### config.mk
export PLATFORM = ihp-sg13g2
export DESIGN_NAME = i2c_target_regfile
export DESIGN_NICKNAME = d
export VERILOG_FILES = /design/src/rtl/i2c_target_regfile.sv
export SDC_FILE = /design/constraint.sdc
export NUM_CORES = 1
export LEC_CHECK = 0
export BUFFER_PORTS_ARGS = -buffer_cell sg13g2_buf_2
export CAP_MARGIN = 10
export CORE_ASPECT_RATIO = 0.75
export CORE_MARGIN = 24
export CORE_UTILIZATION = 49
export CTS_BUF_LIST = sg13g2_buf_8
export CTS_CLUSTER_DIAMETER = 30
export DETAILED_ROUTE_END_ITERATION = 10
export GPL_TIMING_DRIVEN = 0
export PLACE_DENSITY = 0.73
export SKIP_LAST_GASP = 1
export SYNTH_ARGS = -nofsm -noshare
export SYNTH_HDL_FRONTEND = slang
export SYNTH_SLANG_ARGS = --single-unit
### constraint.sdc
create_clock -name system_clock -period 3.4 [get_ports system_clock]
set_input_delay 0.34 -clock system_clock [delete_from_list [all_inputs] [get_ports system_clock]]
set_output_delay 0.34 -clock system_clock [all_outputs]
set_load 0.02 [all_outputs]
### src/rtl/i2c_target_regfile.sv
`default_nettype none
// ============================================================================
// Module   : i2c_target_regfile
// Brief    : 7-bit I2C target exposing a byte register file over SDA/SCL,
//            with a local host port for preload/readback and write notify.
// Revision : 1.0 - initial release
// ============================================================================
module i2c_target_regfile #(
    parameter logic [6:0] TARGET_ADDR = 7'h42,
    parameter int         NUM_REGS    = 16,
    parameter int         SYNC_STAGES = 2,
    localparam int        AW          = $clog2(NUM_REGS)
) (
    input  logic          system_clock,
    input  logic          reset,
    input  logic          scl_i,
    input  logic          sda_i,
    output logic          sda_oe,
    input  logic          lcl_we,
    input  logic [AW-1:0] lcl_addr,
    input  logic [7:0]    lcl_wdata,
    output logic [7:0]    lcl_rdata,
    output logic          wr_valid,
    output logic [AW-1:0] wr_index,
    output logic [7:0]    wr_data,
    output logic          busy
);

    localparam logic [3:0] ST_IDLE      = 4'd0;
    localparam logic [3:0] ST_ADDR      = 4'd1;
    localparam logic [3:0] ST_ADDR_ACK  = 4'd2;
    localparam logic [3:0] ST_PTR       = 4'd3;
    localparam logic [3:0] ST_PTR_ACK   = 4'd4;
    localparam logic [3:0] ST_WDATA     = 4'd5;
    localparam logic [3:0] ST_WDATA_ACK = 4'd6;
    localparam logic [3:0] ST_RDATA     = 4'd7;
    localparam logic [3:0] ST_RACK      = 4'd8;
    localparam logic [3:0] ST_IGNORE    = 4'd9;

    logic [SYNC_STAGES-1:0] scl_sync;
    logic [SYNC_STAGES-1:0] sda_sync;
    logic                   scl_prev;
    logic                   sda_prev;
    logic                   scl_s;
    logic                   sda_s;
    logic                   scl_rise;
    logic                   scl_fall;
    logic                   start_det;
    logic                   stop_det;

    logic [3:0]    state;
    logic [3:0]    state_nxt;
    logic [7:0]    shift;
    logic [7:0]    shift_nxt;
    logic [2:0]    bitcnt;
    logic [2:0]    bitcnt_nxt;
    logic          ack_phase;
    logic          ack_phase_nxt;
    logic [AW-1:0] ptr;
    logic [AW-1:0] ptr_nxt;
    logic          rw;
    logic          rw_nxt;
    logic          sda_oe_nxt;
    logic          i2c_we;
    logic [7:0]    byte_in;
    logic          byte_done;
    logic [7:0]    rd_byte;

    logic [7:0] regs [NUM_REGS];

    // Synchronizers and history flops idle high, matching a released bus.
    always_ff @(posedge system_clock or posedge reset) begin
        if (reset) begin
            scl_sync <= '1;
            sda_sync <= '1;
            scl_prev <= 1'b1;
            sda_prev <= 1'b1;
        end else begin
            scl_sync <= {scl_sync[SYNC_STAGES-2:0], scl_i};
            sda_sync <= {sda_sync[SYNC_STAGES-2:0], sda_i};
            scl_prev <= scl_sync[SYNC_STAGES-1];
            sda_prev <= sda_sync[SYNC_STAGES-1];
        end
    end

    assign scl_s     = scl_sync[SYNC_STAGES-1];
    assign sda_s     = sda_sync[SYNC_STAGES-1];
    assign scl_rise  = scl_s & ~scl_prev;
    assign scl_fall  = ~scl_s & scl_prev;
    assign start_det = scl_s & scl_prev & sda_prev & ~sda_s;
    assign stop_det  = scl_s & scl_prev & ~sda_prev & sda_s;

    assign byte_in   = {shift[6:0], sda_s};
    assign byte_done = scl_rise && (bitcnt == 3'd7);
    assign rd_byte   = regs[ptr];

    always_ff @(posedge system_clock or posedge reset) begin
        if (reset) begin
            state <= ST_IDLE;
        end else begin
            state <= state_nxt;
        end
    end

    always_comb begin
        state_nxt = state;
        if (start_det) begin
            state_nxt = ST_ADDR;
        end else if (stop_det) begin
            state_nxt = ST_IDLE;
        end else begin
            case (state)
                ST_ADDR: begin
                    if (byte_done) begin
                        state_nxt = (byte_in[7:1] == TARGET_ADDR) ? ST_ADDR_ACK : ST_IGNORE;
                    end
                end
                ST_PTR: begin
                    if (byte_done) begin
                        state_nxt = ST_PTR_ACK;
                    end
                end
                ST_WDATA: begin
                    if (byte_done) begin
                        state_nxt = ST_WDATA_ACK;
                    end
                end
                ST_ADDR_ACK: begin
                    if (scl_fall && ack_phase) begin
                        state_nxt = rw ? ST_RDATA : ST_PTR;
                    end
                end
                ST_PTR_ACK, ST_WDATA_ACK: begin
                    if (scl_fall && ack_phase) begin
                        state_nxt = ST_WDATA;
                    end
                end
                ST_RDATA: begin
                    if (scl_fall && (bitcnt == 3'd7)) begin
                        state_nxt = ST_RACK;
                    end
                end
                ST_RACK: begin
                    if (scl_rise && sda_s) begin
                        state_nxt = ST_IGNORE;
                    end else if (scl_fall && ack_phase) begin
                        state_nxt = ST_RDATA;
                    end
                end
                ST_IDLE, ST_IGNORE: state_nxt = state;
                default:            state_nxt = ST_IDLE;
            endcase
        end
    end

    // ack_phase: in ACK states it marks "ACK is being driven"; in RACK it
    // marks "controller ACKed, send next byte on the coming fall".
    always_comb begin
        shift_nxt     = shift;
        bitcnt_nxt    = bitcnt;
        ack_phase_nxt = ack_phase;
        ptr_nxt       = ptr;
        rw_nxt        = rw;
        sda_oe_nxt    = sda_oe;
        i2c_we        = 1'b0;
        if (start_det || stop_det) begin
            bitcnt_nxt    = 3'd0;
            ack_phase_nxt = 1'b0;
            sda_oe_nxt    = 1'b0;
        end else begin
            case (state)
                ST_ADDR, ST_PTR, ST_WDATA: begin
                    if (scl_rise) begin
                        shift_nxt  = byte_in;
                        bitcnt_nxt = bitcnt + 3'd1;
                        if (bitcnt == 3'd7) begin
                            ack_phase_nxt = 1'b0;
                            if (state == ST_ADDR) begin
                                rw_nxt = sda_s;
                            end else if (state == ST_PTR) begin
                                ptr_nxt = byte_in[AW-1:0];
                            end else begin
                                i2c_we  = 1'b1;
                                ptr_nxt = ptr + 1'b1;
                            end
                        end
                    end
                end
                ST_ADDR_ACK, ST_PTR_ACK, ST_WDATA_ACK: begin
                    if (scl_fall) begin
                        if (!ack_phase) begin
                            ack_phase_nxt = 1'b1;
                            sda_oe_nxt    = 1'b1;
                        end else begin
                            ack_phase_nxt = 1'b0;
                            bitcnt_nxt    = 3'd0;
                            if ((state == ST_ADDR_ACK) && rw) begin
                                shift_nxt  = rd_byte;
                                sda_oe_nxt = ~rd_byte[7];
                            end else begin
                                sda_oe_nxt = 1'b0;
                            end
                        end
                    end
                end
                ST_RDATA: begin
                    if (scl_fall) begin
                        if (bitcnt == 3'd7) begin
                            bitcnt_nxt    = 3'd0;
                            ack_phase_nxt = 1'b0;
                            sda_oe_nxt    = 1'b0;
                        end else begin
                            bitcnt_nxt = bitcnt + 3'd1;
                            shift_nxt  = {shift[6:0], 1'b0};
                            sda_oe_nxt = ~shift[6];
                        end
                    end
                end
                ST_RACK: begin
                    if (scl_rise) begin
                        ptr_nxt = ptr + 1'b1;
                        if (!sda_s) begin
                            ack_phase_nxt = 1'b1;
                        end
                    end else if (scl_fall && ack_phase) begin
                        ack_phase_nxt = 1'b0;
                        bitcnt_nxt    = 3'd0;
                        shift_nxt     = rd_byte;
                        sda_oe_nxt    = ~rd_byte[7];
                    end
                end
                default: sda_oe_nxt = 1'b0;
            endcase
        end
    end

    always_ff @(posedge system_clock or posedge reset) begin
        if (reset) begin
            shift     <= 8'h00;
            bitcnt    <= 3'd0;
            ack_phase <= 1'b0;
            ptr       <= '0;
            rw        <= 1'b0;
            sda_oe    <= 1'b0;
            wr_valid  <= 1'b0;
            wr_index  <= '0;
            wr_data   <= 8'h00;
        end else begin
            shift     <= shift_nxt;
            bitcnt    <= bitcnt_nxt;
            ack_phase <= ack_phase_nxt;
            ptr       <= ptr_nxt;
            rw        <= rw_nxt;
            sda_oe    <= sda_oe_nxt;
            wr_valid  <= i2c_we;
            if (i2c_we) begin
                wr_index <= ptr;
                wr_data  <= byte_in;
            end
        end
    end

    // A colliding local write to the I2C target index is dropped.
    always_ff @(posedge system_clock or posedge reset) begin
        if (reset) begin
            for (int i = 0; i < NUM_REGS; i++) begin
                regs[i] <= 8'h00;
            end
        end else begin
            if (i2c_we) begin
                regs[ptr] <= byte_in;
            end
            if (lcl_we && !(i2c_we && (lcl_addr == ptr))) begin
                regs[lcl_addr] <= lcl_wdata;
            end
        end
    end

    assign lcl_rdata = regs[lcl_addr];
    assign busy      = (state != ST_IDLE);

endmodule
`default_nettype wire
==> results of run 1 <==
[layout make-up]
cell class | instances | area, um2
sequential | 168 | 8230
buffer | 127 | 1230
inverter | 36 | 203
timing repair buffer | 147 | 1120
fill | 2104 | 17300
multi-input combinational | 825 | 9960
clock buffer | 49 | 1160
clock inverter | 8 | 43.5
[cell families after synthesis]
kind of cell,after synthesis
and+or+nand+nor,380
AOI/OAI and AO/OA,299
DFF,168
buffers and inverters,163
muxes,141
xor gates and xnor gates,5
[per-stage QoR]
stage	power [W]	setup slack [ns]
final	0.00779	0.731
after CTS	0.00763	0.881
after detailed placement	0.00595	0.913
after floorplan	0.00505	1.40
after global placement	0.00574	0.671
after global routing	0.00799	0.668
[routing by layer]
layer   routed length [um]  global-route usage  part of all wire
Metal2               23000               0.256              0.39
Metal3               28600               0.222              0.49
Metal4                4980             0.00856             0.085
Metal5                2170              0.0109             0.037
[worst paths after layout]
kind                                        from                     to  slack [ns]  depth (start not counted)
min                                        sda_i  sda_sync[0]$_DFF_PP1_        0.13                          2
max reg2reg                 state[3]$_DFFE_PP0P_    regs[112]$_DFF_PP0_        0.73                         15
min in group asynchronous                  reset     regs[96]$_DFF_PP0_        0.61                          4
max in group asynchronous                  reset    regs[104]$_DFF_PP0_        2.11                          7
max                         state[3]$_DFFE_PP0P_    regs[112]$_DFF_PP0_        0.73                         15
min reg2reg                sda_sync[0]$_DFF_PP1_  sda_sync[1]$_DFF_PP1_        0.19                          0
[flip-flops by register name (all words and copies together), names as in the netlist]
signal and cells:
scl_sync 2, sda_oe 1, shift 7, sda_sync 2, state 4, sda_prev 1
ptr 4, wr_data 8, regs 128, rw 1, wr_index 4, bitcnt 3
scl_prev 1, ack_phase 1, wr_valid 1
[power by group]
group          switching (W)  internal [W]
combinational        0.00160       0.00102
sequential          0.000234       0.00324
clock               0.000636       0.00106
[placed cells by master (no fill, tap or decap), types with 6 or more instances in the layout]
cell type / count
a21o_1: 14
a21oi_1: 54
a221oi_1: 13
a22oi_1: 74
and2_1: 18
buf_1: 183
buf_2: 70
buf_4: 12
buf_8: 58
dfrbpq_1: 168
inv_1: 42
mux2_1: 89
mux4_1: 52
nand2_1: 110
nand2b_1: 65
nand3_1: 43
nand4_1: 8
nor2_1: 65
nor2_2: 7
nor2b_1: 18
nor3_1: 16
nor3_2: 7
o21ai_1: 140
or2_1: 6
[Yosys cell counts, drive strengths merged]
| cell | instances |
|---|---|
| and4 | 2 |
| xor2 | 1 |
| nand4 | 8 |
| or4 | 1 |
| a221oi | 13 |
| xnor2 | 4 |
| nor3 | 23 |
| mux4 | 52 |
| mux2 | 89 |
| nor2b | 18 |
| buf | 127 |
| and3 | 2 |
| nor2 | 72 |
| o21ai | 140 |
| or2 | 6 |
| nand3b | 4 |
| nand2 | 111 |
| and2 | 18 |
| nor4 | 5 |
| a21oi | 58 |
| or3 | 1 |
| nand3 | 43 |
| a22oi | 74 |
| dfrbpq | 168 |
| inv | 36 |
| nand2b | 66 |
| a21o | 14 |
==> impl_metrics.toml, run 1 <==
[cells_and_area]
stdcell_area_um2 = 21900
antennaDiodeCount = 0
final_nets = 1371
post_route_cells_drive_above_1_share = 0.121
areaGrowthSynthToFinish_pct = 11.8
final_cells = 1360
post-route-util = 0.559

[logic_synthesis]
ys_seq_elements = 168
avgSynthCellArea_um2 = 17.0
synth_compound_area_frac = 0.152
syn_area_um2 = 19600
synth_comb_area_leader = "multiplexers"
synth_cell_types = 37
yosys.area_share.simple = 0.168
yosys.area.top_type = "dfrbpq_1"
synth-xor-area-share = 0.00370
synth.yosys.seq_area_share = 0.420
netlist_instances = 1156
ys.warnings.count = 1
muxShareOfSynthArea = 0.183
synthTopCellsByArea = "dfrbpq_1 (42%), mux4_1 (10%), mux2_1 (8.2%)"
synth_fp_nets = 1173
netlist.area_leader.share = 0.420

[pwr]
peakVddDrop_mv = 4.55
leakagePower_nw = 1220
powerDensity_nw_per_um2 = 355

[sta]
fin_crit_sh = 0.785
finalMaxSlewViolations = 0
drv_fanout = 1
fmax_ghz = 0.375
final.min_clock_period_ns = 2.67
setup_viol = 0
clock_skew_ns = 0.00943
fin_tns_setup_ns = 0
hold_viol_final = 0
tightest_slew_ns = 0.566
grt_setup_unrepaired = "false"
relSlewSlack = 0.774
fin_hold_ws_ns = 0.131

[place]
port_buffers = 29
gp_congestion = 0.530
hpwl_um = 46700
dp.cells = 1303
placed_cell_area_um2 = 20700

[detailed_routing]
drt-initial-drc-count = 1142
drt_pass1_iterations = 5
antenna_left = 0
drc = 0
finalWirelength_um = 58800
post_drt_wl_per_cell_um = 43.2
vias = 10700
via_per_inst = 7.89

[cts]
cts.sinks = 168
cts_htree_levels = 5
cts_buffer_depth = 3
cts_setup_buffers = 0
cts_hold_buf = 0
clockRootBuffer = "buf_8"
clk_pin_slew_ns = 0.03
cts-buffers-inserted = 49
clkLatencyLatePin_ns = 0.32
cts_tree = "built"
post_cts.resized_instances = 0

[outcome]
outcome = "complete, but fails checks"
violations = "fanout limit"

[critical_path]
setup.worst_path.class = "reg -> reg"
critical_path.max_fanout = 8
cp.required_ns = 3.57
slowest_stage = "or4_1"
cp_slowest_stage_delay_ns = 0.24
crit_chain = "buf_8 -> buf_1 -> nand2b_2 -> or4_1 -> buf_8 -> buf_1 -> inv_4 -> buf_8 -> buf_1 -> buf_8 -> buf_1 -> nand2_1 -> nor2_2 -> a22oi_1 -> o21ai_1"
cp.arrival_ns = 2.84
path_buf_inv = 9
path_delay_family = "buffers and inverters"
cp-end-kind = "register"
start_kind = "register"

[floorplan]
fp-row-count = 45
ioPinCount = 40
dieWidth_um = 279
dieArea_um2 = 61800
die_height_um = 221
tapCellCount = 0
start_util = 0.500
core_um2 = 39300

[hold_path]
min_path_type = "in -> reg"

[global_routing]
antenna_found_initial = 0
grt_pass1_vias = 10500
grt_overflow = 0
track_usage = 0.124
grt_max_degree = 17
grt_pass1_wl_um = 84100

[flow_run]
cap_violations = 0
Note: power is estimated with default switching activity, not from simulation.
==> run 2: changes to the inputs <==
- ABC_AREA: unset -> 1
- PLACE_DENSITY: 0.73 -> 0.7
- clock period: 3.4 -> 2.6 ns (I/O delays scaled with it)
==> run 2 against run 1 <==
Combinational power about the same. Clock power is 32% higher. Worst setup slack worse by 0.47 ns. Sequential power rose by 33%. The run still ends with fanout limit unresolved. Routed wire length up 7.3%. Die area rose by 4.5%. Sequential cell count unchanged. Core utilization up 0.33 points. Critical path type unchanged.
==> impl_metrics.toml, run 2 <==
[cells_and_area]
final_common_cell = "nor2_1"
areaGrowthSynthToFinish_pct = 11.8
largest-register = "regs"
final_nets = 1816
post-route-util = 0.562
post_route_cells_drive_above_1_share = 0.145
largest_reg_flops = 128
mostFrequentLayoutCells = "nor2_1 (390), nand2_1 (326), dfrbpq_1 (168)"
reg_top3 = "regs (128), wr_data (8), shift (7)"
num-fill-cells = 2397
stdcell_area_um2 = 23200
multiInputGateArea_um2 = 10100
register_area_um2 = 8230
antennaDiodeCount = 0

[floorplan]
fp-row-count = 46
dieArea_um2 = 64600
die_height_um = 226
start_util = 0.503
tapCellCount = 0
core_um2 = 41200
dieWidth_um = 286
ioPinCount = 40

[detailed_routing]
via_per_inst = 6.78
drt_pass1_iterations = 5
wl_metal3_um = 29300
post_drt_wl_per_cell_um = 35.0
vias = 12200
drt-initial-drc-count = 1209
antenna_left = 0
metal4_length_um = 5880
drc = 0
finalWirelength_um = 63100
metal2_length_um = 26000

[critical_path]
setup.worst_path.class = "reg -> reg"
cp.required_ns = 2.79
critical_path.max_fanout = 8
cp_common_cell = "buf_1"
cp.arrival_ns = 2.53
crit_chain = "buf_2 -> buf_1 -> nand2_1 -> buf_2 -> inv_2 -> buf_1 -> buf_4 -> buf_1 -> a22oi_1 -> a21oi_1 -> nor2_1 -> nand3_1 -> a21oi_1"
cp_slowest_stage_delay_ns = 0.26
rr_startpoint = "ptr[1]$_DFFE_PP0P_"
startpoint = "ptr[1]$_DFFE_PP0P_"
r2r_end = "sda_oe$_DFFE_PP0P_"
slowest_stage = "buf_1"
start_kind = "register"
reg2reg_depth = 13
cp-end-kind = "register"
r2r_slack_ns = 0.26
endpoint = "sda_oe$_DFFE_PP0P_"

[flow_run]
cap_violations = 0

[place]
port_buffers = 38
hpwl_um = 49900
gp_congestion = 0.603
placed_cell_area_um2 = 22000

[logic_synthesis]
avgSynthCellArea_um2 = 13.1
synth.yosys.seq_area_share = 0.397
syn_area_um2 = 20700
ys.flop_type = "dfrbpq_1"
netlist.area_leader.share = 0.397
post-synth-top-count-cell = "nor2_1"
yosys.area.top_type = "dfrbpq_1"
synth_common_cells = "nor2_1 (390), nand2_1 (326), dfrbpq_1 (168)"
synth_cell_types = 28
netlist_instances = 1587
ys_seq_elements = 168
ys.warnings.count = 1
synth_fp_nets = 1604
synthTopCellsByArea = "dfrbpq_1 (40%), nor2_1 (14%), nand2_1 (11%)"

[cts]
post_cts.resized_instances = 0
cts.sinks = 168
clockRootBuffer = "buf_8"
cts_setup_buffers = 0
cts-buffers-inserted = 49
cts_tree = "built"
clkLatencyLatePin_ns = 0.31
cts_hold_buf = 0
cts_buffer_depth = 3
cts_htree_levels = 5
clk_pin_slew_ns = 0.03

[sta]
clock_skew_ns = 0.00898
hold_viol_final = 0
setup_viol = 0
fin_crit_sh = 0.901
fmax_ghz = 0.427
tightest_slew_ns = 0.424
final.min_clock_period_ns = 2.34
drv_fanout = 1
relSlewSlack = 0.831
fin_tns_setup_ns = 0
grt_setup_unrepaired = "false"
finalMaxSlewViolations = 0
fin_hold_ws_ns = 0.0553

[pwr]
leakagePower_nw = 1250
powerDensity_nw_per_um2 = 407
peakVddDrop_mv = 12.2
total_power_w = 0.00943

[global_routing]
grt_pass1_wl_um = 91600
grt_max_degree = 17
grt_overflow = 0
antenna_found_initial = 0
grt_pass1_vias = 11600
track_usage = 0.127

[outcome]
violations = "fanout limit"
outcome = "complete, but fails checks"

[hold_path]
min_path_cells = 2
min_path_type = "in -> reg"
run 2: cell types whose count changed in the layout (fill, tap and decap cells not counted), moves of 33 or more:
cell and change:
nor2_1 +325, a22oi_1 +33, nand2b_1 -62, inv_1 +39
mux2_1 -89, nand3_1 +116, nor2_2 +53, o21ai_1 -93
mux4_1 -52, nand2_1 +216
run 2: worst max-delay path, delay by kind of cell, from the launching register on:
family,cells,cell delay [ns]
AND/OR/NAND/NOR,3,0.32
buffers and inverters,7,1.30
flip-flops,1,0.22
AO/OA/AOI/OAI,3,0.40
run 2: power breakdown:
part	switching, W	internal (W)
logic	0.00180	0.000789
clock network	0.000845	0.00139
registers	0.000364	0.00424
total	0.00301	0.00642
run 2: per-layer routing:
layer	track usage	part of all wire	vias up
Metal3	0.220	0.46	867
Metal1	-	-	5706
Metal2	0.273	0.41	5530
Metal4	0.00903	0.093	135
Metal5	0.00933	0.031	-
run 2: how the worst min path moves through the flow:
stage,to,slack (ns),startpoint
after detailed placement,sda_sync[1]$_DFF_PP1_,0.18,sda_sync[0]$_DFF_PP1_
after CTS,sda_sync[0]$_DFF_PP1_,0.04,sda_i
final,sda_sync[0]$_DFF_PP1_,0.06,sda_i
after global placement,scl_sync[1]$_DFF_PP1_,0.18,scl_sync[0]$_DFF_PP1_
after global routing,sda_sync[0]$_DFF_PP1_,0.03,sda_i
after floorplan,scl_sync[1]$_DFF_PP1_,0.18,scl_sync[0]$_DFF_PP1_
run 2: logic make-up (layout without fill, tap and decap cells):
logic type,after synthesis,count (layout),synth area share
simple gates,1011,1011,0.389
compound gates,190,190,0.0936
xor+xnor,6,6,0.00420
buf+inv,212,430,0.116
flops,168,168,0.397
run 2: final cells by class:
| cell class | count | share of cell area |
|---|---|---|
| clock inverter | 8 | 0.00188 |
| timing repair buffer | 161 | 0.0534 |
| buffer | 121 | 0.0802 |
| inverter | 91 | 0.0237 |
| sequential | 168 | 0.355 |
| multi-input combinational | 1207 | 0.436 |
| clock buffer | 49 | 0.0499 |
run 2: stage by stage:
step | setup WS [ns] | std cells
detailed placement | 0.439 | 1748
finish | 0.256 | 1805
global placement | -0.148 | 1625
floorplan | 0.678 | 1587
CTS | 0.432 | 1805
global route | 0.284 | 1805
